File: src/rtl/seven_segment_bcd_driver.sv
// Binary-to-BCD display driver: double-dabble conversion into six active-low
// 7-segment codes, with optional leading-zero blanking and overflow dashes.
module seven_segment_bcd_driver #(
    parameter int WIDTH         = 20,
    parameter int BLANK_LEADING = 1
) (
    input  logic             clk,
    input  logic             rst_n,
    input  logic [WIDTH-1:0] value_in,
    input  logic             load,
    output logic             busy,
    output logic             done,
    output logic             overflow,
    output logic [6:0]       disp0,
    output logic [6:0]       disp1,
    output logic [6:0]       disp2,
    output logic [6:0]       disp3,
    output logic [6:0]       disp4,
    output logic [6:0]       disp5
);

    localparam int         CNT_W    = 5;
    localparam logic [6:0] SEG_BLANK = 7'b1111111;
    localparam logic [6:0] SEG_DASH  = 7'b0111111;
    localparam logic [19:0] MAX_SHOWN = 20'd999999;

    typedef enum logic [1:0] {
        IDLE    = 2'd0,
        CONVERT = 2'd1,
        ENCODE  = 2'd2
    } state_t;

    state_t             state_r;
    logic [WIDTH-1:0]   shreg_r;
    logic [23:0]        bcd_r;
    logic [CNT_W-1:0]   cnt_r;
    logic               ovf_pending_r;
    logic               busy_r;
    logic               done_r;
    logic               overflow_r;
    logic [5:0][6:0]    disp_r;

    logic [19:0]        value_ext_s;
    logic [23:0]        bcd_adj_s;
    logic [5:0][6:0]    disp_next_s;

    // Adds 3 to every BCD nibble that is 5 or more, ahead of the shift.
    function automatic logic [23:0] bcd_adjust(input logic [23:0] b);
        logic [23:0] r;
        logic [3:0]  n;
        r = b;
        for (int i = 0; i < 6; i++) begin
            n = b[4*i +: 4];
            if (n >= 4'd5) begin
                r[4*i +: 4] = n + 4'd3;
            end else begin
                r[4*i +: 4] = n;
            end
        end
        return r;
    endfunction

    // Active-low segment code, bit0=a .. bit6=g.
    function automatic logic [6:0] seg_code(input logic [3:0] d);
        logic [6:0] s;
        case (d)
            4'd0:    s = 7'b1000000;
            4'd1:    s = 7'b1111001;
            4'd2:    s = 7'b0100100;
            4'd3:    s = 7'b0110000;
            4'd4:    s = 7'b0011001;
            4'd5:    s = 7'b0010010;
            4'd6:    s = 7'b0000010;
            4'd7:    s = 7'b1111000;
            4'd8:    s = 7'b0000000;
            4'd9:    s = 7'b0010000;
            default: s = SEG_BLANK;
        endcase
        return s;
    endfunction

    assign value_ext_s = 20'(value_in);
    assign bcd_adj_s   = bcd_adjust(bcd_r);

    // Next display codes: dashes on overflow, else digits scanned from the top with blanking.
    always_comb begin
        logic       lead_v;
        logic [3:0] digit_v;
        disp_next_s = {6{SEG_BLANK}};
        lead_v      = 1'b1;
        digit_v     = 4'd0;
        for (int i = 5; i >= 0; i--) begin
            digit_v = bcd_r[4*i +: 4];
            if (ovf_pending_r) begin
                disp_next_s[i] = SEG_DASH;
            end else if ((BLANK_LEADING != 0) && lead_v && (digit_v == 4'd0) && (i != 0)) begin
                disp_next_s[i] = SEG_BLANK;
            end else begin
                disp_next_s[i] = seg_code(digit_v);
                lead_v         = 1'b0;
            end
        end
    end

    // Control FSM with conversion datapath and registered display outputs.
    always_ff @(posedge clk or negedge rst_n) begin
        if (!rst_n) begin
            state_r       <= IDLE;
            shreg_r       <= '0;
            bcd_r         <= 24'd0;
            cnt_r         <= 5'd0;
            ovf_pending_r <= 1'b0;
            busy_r        <= 1'b0;
            done_r        <= 1'b0;
            overflow_r    <= 1'b0;
            disp_r        <= {6{SEG_BLANK}};
        end else begin
            case (state_r)
                IDLE: begin
                    done_r <= 1'b0;
                    if (load) begin
                        shreg_r       <= value_in;
                        bcd_r         <= 24'd0;
                        cnt_r         <= 5'd0;
                        ovf_pending_r <= (value_ext_s > MAX_SHOWN);
                        busy_r        <= 1'b1;
                        state_r       <= CONVERT;
                    end else begin
                        busy_r <= 1'b0;
                    end
                end
                CONVERT: begin
                    // Bits shifted out of the top BCD nibble only matter for overflowed values.
                    bcd_r   <= {bcd_adj_s[22:0], shreg_r[WIDTH-1]};
                    shreg_r <= {shreg_r[WIDTH-2:0], 1'b0};
                    cnt_r   <= cnt_r + 5'd1;
                    done_r  <= 1'b0;
                    if (cnt_r == 5'(WIDTH - 1)) begin
                        state_r <= ENCODE;
                    end else begin
                        state_r <= CONVERT;
                    end
                end
                ENCODE: begin
                    disp_r     <= disp_next_s;
                    overflow_r <= ovf_pending_r;
                    done_r     <= 1'b1;
                    busy_r     <= 1'b0;
                    state_r    <= IDLE;
                end
                default: begin
                    state_r <= IDLE;
                    busy_r  <= 1'b0;
                    done_r  <= 1'b0;
                end
            endcase
        end
    end

    assign busy     = busy_r;
    assign done     = done_r;
    assign overflow = overflow_r;
    assign disp0    = disp_r[0];
    assign disp1    = disp_r[1];
    assign disp2    = disp_r[2];
    assign disp3    = disp_r[3];
    assign disp4    = disp_r[4];
    assign disp5    = disp_r[5];

endmodule

File: config.mk
export PLATFORM = ihp-sg13g2
export DESIGN_NAME = seven_segment_bcd_driver
export DESIGN_NICKNAME = d
export VERILOG_FILES = /design/src/rtl/seven_segment_bcd_driver.sv
export SDC_FILE = /design/constraint.sdc
export NUM_CORES = 1
export LEC_CHECK = 0
export ABC_AREA = 0
export BUFFER_PORTS_ARGS = -buffer_cell sg13g2_buf_2
export CORE_MARGIN = 22
export CORE_UTILIZATION = 45
export DETAILED_ROUTE_END_ITERATION = 8
export PLACE_DENSITY = 0.73
export REMOVE_ABC_BUFFERS = 1
export SYNTH_ARGS = -nofsm -noshare
export SYNTH_HDL_FRONTEND = slang
export SYNTH_SLANG_ARGS = --single-unit
File: constraint.sdc
create_clock -name clk -period 1.37 [get_ports clk]
set_input_delay 0.274 -clock clk [delete_from_list [all_inputs] [get_ports clk]]
set_output_delay 0.274 -clock clk [all_outputs]
set_load 0.05 [all_outputs]
==> results.py, run 1 <==
metrics = {
    "die": {
        "fp.dieH_um": 191,
        "n_tap_cell": 0,
        "pin_count": 68,
        "start_util_pct": 46.1,
        "dieWidth_um": 191,
        "core_mm2": 0.0210,
        "die-area_mm2": 0.0364,
        "rows": 38,
    },
    "routing": {
        "drtIter0Drc": 270,
        "wl_per_cell_um": 22.8,
        "via_per_inst": 6.01,
        "drc_errors": 0,
        "route.vias.total": 4848,
        "first_pass_iters": 4,
        "antenna_left": 0,
        "drt-total-wl_um": 18300,
    },
    "layout": {
        "fillers": 1196,
        "syn_to_final_growth_pct": 18.0,
        "drive_gt1_share_pct": 12.2,
        "nets": 816,
        "final_area_mm2": 0.0114,
        "num_antenna_cells": 0,
        "final_util_pct": 54.4,
    },
    "sta": {
        "fin_setup_tns_ns": 0,
        "slew_headroom_pct": 89.0,
        "fin_crit_sh_pct": 91.0,
        "fanout_violations": 1,
        "hold_slack_ns": 0.164,
        "postLayoutSetupSlackWorst_ns": 0.123,
        "final_hold_viol_count": 0,
        "rsz0062_at_grt": "false",
        "period_needed_ns": 1.25,
        "setup_viol": 0,
        "worstMarginPinSlew_ns": 0.277,
        "finalMaxSlewViolations": 0,
        "fmax_mhz": 802,
        "skew_ns": 0.0236,
    },
    "synth": {
        "avgSynthCellArea_um2": 14.5,
        "yosysSeqAreaShare_pct": 49.0,
        "yosysUniqueCellTypes": 29,
        "synth_cells": 669,
        "ys_ff_latch": 97,
        "yosys_warnings": 1,
        "syn_area_mm2": 0.00969,
    },
    "power_and_ir_drop": {
        "power_density_mw_per_mm2": 1150,
        "peakVddDrop_uv": 12300,
        "p_leak_nw": 661,
    },
    "critical_path": {
        "worst-setup-path-type": "reg -> reg",
        "arrival_ns": 1.42,
        "required_ns": 1.54,
        "path_max_fanout": 8,
        "crit_start": "bcd_r[20]$_DFFE_PN0P_",
        "reg2reg_from": "bcd_r[20]$_DFFE_PN0P_",
        "critPathLaunchType": "flop",
        "crit_path_end_kind": "flop",
    },
    "global_route": {
        "grt_max_degree": 17,
        "grt_pass1_wl_um": 30300,
        "grt_usage_pct": 7.03,
        "gr-total-overflow": 0,
        "grt_pass1_vias": 4915,
        "antenna_found_initial": 0,
    },
    "placed_design": {
        "dp_hpwl_um": 14600,
        "pre_cts_slack_ns": 0.151,
        "placed_cell_area_mm2": 0.0106,
        "place.gp.congestion": 0.519,
        "port-buffer-count": 67,
    },
    "cts": {
        "clock_sinks": 97,
        "clk_pin_slew_ns": 0.03,
        "clockBufferDepth": 2,
        "insertion_delay_ns": 0.31,
        "htreeDepth": 4,
        "cts_setup_buffers": 0,
        "cts_buffers": 17,
        "cts-root-buf": "buf_8",
        "tritoncts": "built",
        "post_cts_resized": 0,
        "postCtsHoldBufs": 0,
    },
    "run": {
        "cap_violations": 0,
    },
    "outcome": {
        "status": "finished, violations left",
        "violations": "max-fanout violations",
    },
    "min_path": {
        "min_from": "value_in[0]",
        "hold_class": "in -> reg",
    },
}
-- flip-flops by register name, summed over array words and instances (netlist names) --
register       count
overflow           1
disp3              7
shreg_r           20
done               1
disp5              7
busy               1
disp1              7
disp0              7
disp4              7
ovf_pending_r      1
cnt_r              5
bcd_r             24
disp2              7
state_r            2
-- placed cells by master, fill, tap and decap left out, types with 6 or more instances in the layout --
cell / netlist / routed
o21ai_1: 103 / 103
dfrbpq_1: 97 / 97
inv_1: 76 / 91
buf_1: 48 / 86
nand2_1: 81 / 81
buf_2: 10 / 75
a21oi_1: 53 / 53
nor2_1: 31 / 31
and2_1: 22 / 22
a22oi_1: 22 / 22
nor3_1: 18 / 18
nand3_1: 18 / 18
buf_16: 0 / 16
nand2b_1: 13 / 13
xnor2_1: 12 / 12
or2_1: 10 / 10
a21o_1: 10 / 10
nor2b_1: 9 / 9
nand4_1: 8 / 8
mux2_1: 7 / 7
nor4_1: 6 / 6
-- critical path, cell delays in order (launching register included) --
cell      delay, ns
dfrbpq_1       0.24
nor4_2         0.17
nand4_1        0.29
o21ai_1        0.14
buf_1          0.18
o21ai_1        0.10
-- synthesized netlist by cell type --
cell      instances  share of area (%)
nor4_2            1               0.22
buf_4             1               0.15
xnor2_1          12                1.8
and2_1           22                2.1
buf_1            48                3.6
nand4_1           8               0.90
nand2_1          81                6.1
or4_1             1               0.15
o21ai_1         103                9.6
nor2b_1           9               0.84
xor2_1            3               0.45
dfrbpq_1         97                 49
nor4_1            6               0.67
a21o_1           10                1.3
buf_2            10               0.94
nor3_1           18                1.7
nor3_2            1               0.17
nor2_1           31                2.3
or2_1            10               0.94
mux2_1            7                1.3
a221oi_1          1               0.15
and3_1            4               0.52
nand2b_1         13                1.2
nand3_1          18                1.7
buf_8             1               0.24
inv_1            76                4.3
a21oi_1          53                5.0
a22oi_1          22                2.5
nand3b_1          2               0.26
-- cell families (layout without fill, tap and decap cells) --
family                 count (synthesis)  in the layout  synth area share, %
AND/OR/NAND/NOR                      225            225                 19.7
AO/OA/AOI/OAI                        189            189                 18.5
buffers and inverters                136            273                 9.19
flip-flops                            97             97                 49.0
XOR/XNOR                              15             15                 2.25
multiplexers                           7              7                 1.31
-- stage by stage --
step | cells | power, W
finish | 806 | 0.0132
global route | 806 | 0.0140
CTS | 806 | 0.0133
detailed placement | 774 | 0.0106
global placement | 773 | 0.0104
floorplan | 609 | 0.00905
-- path summary, 6_finish.rpt --
kind                                            to  cells past startpoint  slack, ns
max                           disp1[2]$_DFFE_PN1P_                      5       0.12
max reg2reg                   disp1[2]$_DFFE_PN1P_                      5       0.12
max in group asynchronous  shreg_r[14]$_DFFE_PN0P_                      4       0.63
min reg2reg                   disp2[1]$_DFFE_PN1P_                      2       0.28
min                         shreg_r[0]$_DFFE_PN0P_                      3       0.16
min in group asynchronous     cnt_r[3]$_DFFE_PN0P_                      1       0.22
-- layer usage --
| metal | vias up | GRT usage, % | wire [µm] |
|---|---|---|---|
| Metal1 | 2549 | - | - |
| Metal2 | 2204 | 17.9 | 9850 |
| Metal3 | 95 | 11.0 | 7940 |
| Metal4 | 0 | 0 | 553 |
| Metal5 | - | 0 | 0 |
-- power breakdown --
group	switching, W	internal (W)
combinational	0.00294	0.00174
sequential	0.000511	0.00537
clock	0.000862	0.00178
-- layout make-up --
class	count	area, µm²	area share, %
Clock buffer	17	749	6.55
Clock inverter	15	81.6	0.714
Inverter	76	414	3.62
Multi-Input combinational cell	436	4050	35.4
Sequential cell	97	4750	41.5
Timing Repair Buffer	165	1390	12.2
Power figures use the tool's default switching activity.
==> run 2: changes to the inputs <==
--- a/config.mk
+++ b/config.mk
@@ -7,10 +7,12 @@
 export LEC_CHECK = 0
 export ABC_AREA = 0
 export BUFFER_PORTS_ARGS = -buffer_cell sg13g2_buf_2
+export CELL_PAD_IN_SITES_DETAIL_PLACEMENT = 1
+export CELL_PAD_IN_SITES_GLOBAL_PLACEMENT = 2
 export CORE_MARGIN = 22
-export CORE_UTILIZATION = 45
+export CORE_UTILIZATION = 38
 export DETAILED_ROUTE_END_ITERATION = 8
-export PLACE_DENSITY = 0.73
+export PLACE_DENSITY = 0.9
 export REMOVE_ABC_BUFFERS = 1
 export SYNTH_ARGS = -nofsm -noshare
 export SYNTH_HDL_FRONTEND = slang
==> results.py, run 2 (same netlist as run 1, synthesis figures left out) <==
metrics = {
    "outcome": {
        "status": "finished, violations left",
        "violations": "max-fanout violations",
    },
    "global_route": {
        "gr-total-overflow": 0,
        "grt_pass1_wl_um": 33900,
        "antenna_found_initial": 0,
        "grt_max_degree": 17,
        "grt_usage_pct": 7.01,
        "grt_pass1_vias": 5096,
    },
    "power_and_ir_drop": {
        "p_comb_share_pct": 35.8,
        "peakVddDrop_uv": 15100,
        "sequentialPowerShare_pct": 44.2,
        "power_density_mw_per_mm2": 1180,
        "switching_share_pct": 33.7,
        "p_int_w": 0.00890,
        "p_leak_nw": 851,
        "p_total_w": 0.0134,
        "p_sw_w": 0.00452,
        "pwr-share-clk_pct": 20.0,
    },
    "cts": {
        "clk_pin_slew_ns": 0.03,
        "cts_buffers": 17,
        "insertion_delay_ns": 0.30,
        "tritoncts": "built",
        "clockBufferDepth": 2,
        "htreeDepth": 4,
        "postCtsHoldBufs": 0,
        "clock_sinks": 97,
        "cts-root-buf": "buf_8",
    },
    "die": {
        "fp.dieH_um": 204,
        "start_util_pct": 38.3,
        "pin_count": 68,
        "rows": 42,
        "core_mm2": 0.0253,
        "dieWidth_um": 204,
        "n_tap_cell": 0,
        "die-area_mm2": 0.0415,
    },
    "critical_path": {
        "path_max_fanout": 8,
        "worst-setup-path-type": "reg -> reg",
        "crit_path_end_kind": "flop",
        "required_ns": 1.54,
        "critPathLaunchType": "flop",
        "arrival_ns": 1.38,
    },
    "sta": {
        "skew_ns": 0.00675,
        "fanout_violations": 1,
        "setup_viol": 0,
        "final_hold_viol_count": 0,
        "worstMarginPinSlew_ns": 0.275,
        "rsz0062_at_grt": "false",
        "period_needed_ns": 1.20,
        "hold_slack_ns": 0.164,
        "finalMaxSlewViolations": 0,
        "fin_crit_sh_pct": 87.7,
        "slew_headroom_pct": 89.0,
        "fmax_mhz": 832,
    },
    "layout": {
        "final_area_mm2": 0.0114,
        "largest_reg_flops": 24,
        "nets": 812,
        "reg_top3": "bcd_r x24, shreg_r x20",
        "drive_gt1_share_pct": 12.6,
        "num_antenna_cells": 0,
        "syn_to_final_growth_pct": 17.7,
        "final_util_pct": 45.1,
        "regMostFlops": "bcd_r",
        "final_cell_mix": "103 x o21ai_1, 97 x dfrbpq_1, 91 x inv_1",
        "layout_commonest_cell": "o21ai_1",
    },
    "placed_design": {
        "dp_hpwl_um": 16500,
        "place.gp.congestion": 0.533,
        "port-buffer-count": 67,
        "placed_cell_area_mm2": 0.0106,
    },
    "routing": {
        "route.vias.total": 4854,
        "via_per_inst": 6.05,
        "drc_errors": 0,
        "antenna_left": 0,
        "first_pass_iters": 4,
        "drtIter0Drc": 245,
        "wl_per_cell_um": 26.7,
        "drt-total-wl_um": 21400,
    },
    "min_path": {
        "hold_class": "in -> reg",
    },
    "run": {
        "cap_violations": 0,
    },
}
==> run 2: cell type report <==
| type | instances | area [µm²] |
|---|---|---|
| inverters | 76 | 414 |
| clock buffers | 17 | 749 |
| multi-input cells | 436 | 4060 |
| repair buffers | 161 | 1350 |
| fillers | 1815 | 13900 |
| clock inverters | 15 | 81.6 |
| flip-flops and latches | 97 | 4750 |
==> run 2: worst max-delay path, cell delays in order (launching register included) <==
cell and delay [ns]:
dfrbpq_1 0.23, nand2b_1 0.13, buf_1 0.21, buf_1 0.17, buf_1 0.19, nand2_1 0.10
o21ai_1 0.04
==> run 2: stage by stage <==
step                      std cells  setup WS (ns)  TNS [ns]
after floorplan                 609         -0.432    -16.00
after global placement          770          0.205         0
after detailed placement        770         0.0978         0
after CTS                       802         0.0875         0
after global routing            802         0.0484         0
final                           802          0.169         0
==> run 2: path summary, 6_finish.rpt <==
| kind | from | end | slack, ns | cells after the start |
|---|---|---|---|---|
| max | state_r[0]$_DFFE_PN0P_ | disp4[2]$_DFFE_PN1P_ | 0.17 | 6 |
| min | value_in[0] | shreg_r[0]$_DFFE_PN0P_ | 0.16 | 3 |
| max reg2reg | state_r[0]$_DFFE_PN0P_ | disp4[2]$_DFFE_PN1P_ | 0.17 | 6 |
| min reg2reg | disp4[1]$_DFFE_PN1P_ | disp4[1]$_DFFE_PN1P_ | 0.28 | 2 |
| max in group asynchronous | rst_n | disp2[2]$_DFFE_PN1P_ | 0.70 | 3 |
| min in group asynchronous | rst_n | bcd_r[16]$_DFFE_PN0P_ | 0.24 | 1 |
==> run 2: layer usage <==
metal   vias up  track usage (%)  wire length, µm
Metal1     2547                -                -
Metal2     2212             18.5            12000
Metal3       95             10.4             8910
Metal4        0            0.160              519
Metal5        -                0                0
==> run 2: power by group through the flow <==
stage / registers (W) / logic [W] / clock network, W
2_1_floorplan: 0.00609 / 0.00296 / 0
3_3_place_gp: 0.00591 / 0.00457 / 0
3_5_place_dp: 0.00597 / 0.00478 / 0
4_1_cts: 0.00593 / 0.00483 / 0.00273
5_1_grt: 0.00603 / 0.00532 / 0.00285
6_report: 0.00593 / 0.00481 / 0.00268
==> run 2: what timing repair did <==
item | CTS | global route
setup buffers | 0 | 0
resized for setup | 0 | 2
setup endpoints to repair | 0 | 4
==> run 3: changes to the inputs <==
--- a/config.mk
+++ b/config.mk
@@ -10,9 +10,9 @@
 export CELL_PAD_IN_SITES_DETAIL_PLACEMENT = 1
 export CELL_PAD_IN_SITES_GLOBAL_PLACEMENT = 2
 export CORE_MARGIN = 22
-export CORE_UTILIZATION = 38
+export CORE_UTILIZATION = 35
 export DETAILED_ROUTE_END_ITERATION = 8
-export PLACE_DENSITY = 0.9
+export PLACE_DENSITY = 0.85
 export REMOVE_ABC_BUFFERS = 1
 export SYNTH_ARGS = -nofsm -noshare
 export SYNTH_HDL_FRONTEND = slang
==> results.py, run 3 (same netlist as run 1, synthesis figures left out) <==
metrics = {
    "global_route": {
        "grt_pass1_vias": 5269,
        "gr-total-overflow": 0,
        "grt_usage_pct": 6.40,
        "grt_max_degree": 17,
        "antenna_found_initial": 0,
        "grt_pass1_wl_um": 33400,
    },
    "critical_path": {
        "worstRegToRegCells": 6,
        "crit_path_max_incr_delay_ns": 0.23,
        "crit_path_end_kind": "flop",
        "cp_num_buf_inv": 2,
        "critPathLaunchType": "flop",
        "arrival_ns": 1.38,
        "cp_cell_sequence": "nor4_2, nand4_1, buf_2, buf_1, o21ai_1, o21ai_1",
        "reg2reg_slack_ns": 0.16,
        "cp_common_cell": "o21ai_1",
        "worst-setup-path-type": "reg -> reg",
        "cpMaxStageDelayCell": "dfrbpq_1",
        "critPathTopFamily": "compound AO/OA/AOI/OAI gates",
        "path_max_fanout": 6,
        "reg2reg_from": "bcd_r[23]$_DFFE_PN0P_",
        "required_ns": 1.54,
        "reg2reg_to": "disp2[1]$_DFFE_PN1P_",
    },
    "placed_design": {
        "pre_cts_slack_ns": 0.0817,
        "placed_cell_area_mm2": 0.0107,
        "port-buffer-count": 67,
        "post-place-cells": 778,
        "place.gp.congestion": 0.528,
        "dp_hpwl_um": 16200,
    },
    "cts": {
        "clockBufferDepth": 2,
        "cts_buffers": 17,
        "cts-root-buf": "buf_8",
        "clk_pin_slew_ns": 0.03,
        "cts_setup_buffers": 0,
        "clock_sinks": 97,
        "htreeDepth": 4,
        "post_cts_resized": 0,
        "postCtsHoldBufs": 0,
        "tritoncts": "built",
        "insertion_delay_ns": 0.30,
    },
    "routing": {
        "wl_per_cell_um": 25.5,
        "antenna_left": 0,
        "drtIter0Drc": 144,
        "first_pass_iters": 4,
        "via_per_inst": 5.99,
        "dr.max_layer_used": "Metal5",
        "route.vias.total": 4866,
        "drt-total-wl_um": 20700,
        "drt-metal2-wl_um": 11100,
        "wl_metal3_um": 9190,
        "metal4_length_um": 340,
        "drc_errors": 0,
    },
    "sta": {
        "fanout_violations": 1,
        "postLayoutSetupSlackWorst_ns": 0.161,
        "setup_viol": 0,
        "fin_setup_tns_ns": 0,
        "fin_crit_sh_pct": 88.3,
        "fmax_mhz": 827,
        "skew_ns": 0.00371,
        "slew_headroom_pct": 90.0,
        "period_needed_ns": 1.21,
        "finalMaxSlewViolations": 0,
        "rsz0062_at_grt": "false",
        "worstMarginPinSlew_ns": 0.251,
        "final_hold_viol_count": 0,
    },
    "run": {
        "cap_violations": 0,
    },
    "layout": {
        "num_antenna_cells": 0,
        "drive_gt1_share_pct": 12.4,
        "layout_commonest_cell": "o21ai_1",
        "largest_reg_flops": 24,
        "final_area_mm2": 0.0115,
        "instances_no_fill": 812,
        "syn_to_final_growth_pct": 18.6,
        "nets": 822,
        "final_cell_mix": "103 x o21ai_1, 97 x dfrbpq_1, 91 x inv_1",
        "regMostFlops": "bcd_r",
        "reg_top3": "bcd_r x24, shreg_r x20",
    },
    "min_path": {
        "hold_end": "shreg_r[0]$_DFFE_PN0P_",
        "hold_class": "in -> reg",
        "min_from": "value_in[0]",
        "hold-path-cell-count": 3,
    },
    "die": {
        "core_mm2": 0.0270,
        "dieWidth_um": 210,
        "rows": 43,
        "start_util_pct": 35.9,
        "fp.dieH_um": 210,
        "pin_count": 68,
        "n_tap_cell": 0,
        "die-area_mm2": 0.0443,
    },
    "power_and_ir_drop": {
        "power_density_mw_per_mm2": 1160,
        "p_leak_nw": 950,
        "peakVddDrop_uv": 9740,
    },
    "outcome": {
        "status": "finished, violations left",
        "violations": "max-fanout violations",
    },
}
==> run 3: changes by cell type in the layout (fill, tap and decap cells not counted), sizes merged <==
| cell | change |
|---|---|
| buf | +10 |
==> run 3: metrics by stage <==
stage | total power (W) | hold WS, ns | utilization [%]
2_1_floorplan | 0.00905 | 0.262 | -
3_3_place_gp | 0.0105 | 0.271 | 39.5
3_5_place_dp | 0.0108 | 0.277 | 39.5
4_1_cts | 0.0135 | 0.140 | 42.5
5_1_grt | 0.0142 | 0.160 | 42.6
6_report | 0.0134 | 0.160 | 42.6
==> run 3: metal layers <==
layer / global-route usage [%] / vias to the layer above
Metal3: 10.1 / 53
Metal5: 0 / -
Metal2: 16.1 / 2248
Metal1: - / 2563
Metal4: 0 / 2
==> run 3: report_power, final <==
| part | switching, W | total [W] | internal, W |
|---|---|---|---|
| sequential | 0.000466 | 0.00584 | 0.00537 |
| clock | 0.000889 | 0.00267 | 0.00178 |
| combinational | 0.00309 | 0.00486 | 0.00176 |
==> run 3: final cells by class <==
type                       count  area [µm²]
clock buffer                  17         749
clock inverter                15        81.6
fill                        1950       15500
inverter                      76         414
multi-input combinational    436        4050
sequential                    97        4750
timing repair buffer         171        1450
==> run 3: worst register-to-register path: stages (launching register included) <==
cell and delay (ns):
dfrbpq_1 0.23, nor4_2 0.18, nand4_1 0.12, buf_2 0.12
buf_1 0.09, o21ai_1 0.23, o21ai_1 0.11
==> run 3: how the worst max path moves through the flow <==
stage / depth (start not counted) / start / end / slack (ns)
2_1_floorplan: 5 / state_r[1]$_DFFE_PN0P_ / disp1[0]$_DFFE_PN1P_ / -0.43
3_3_place_gp: 5 / bcd_r[23]$_DFFE_PN0P_ / disp2[0]$_DFFE_PN1P_ / 0.18
3_5_place_dp: 5 / bcd_r[23]$_DFFE_PN0P_ / disp2[1]$_DFFE_PN1P_ / 0.08
4_1_cts: 5 / bcd_r[23]$_DFFE_PN0P_ / disp2[1]$_DFFE_PN1P_ / 0.07
5_1_grt: 6 / bcd_r[23]$_DFFE_PN0P_ / disp2[1]$_DFFE_PN1P_ / 0.05
6_report: 6 / bcd_r[23]$_DFFE_PN0P_ / disp2[1]$_DFFE_PN1P_ / 0.16
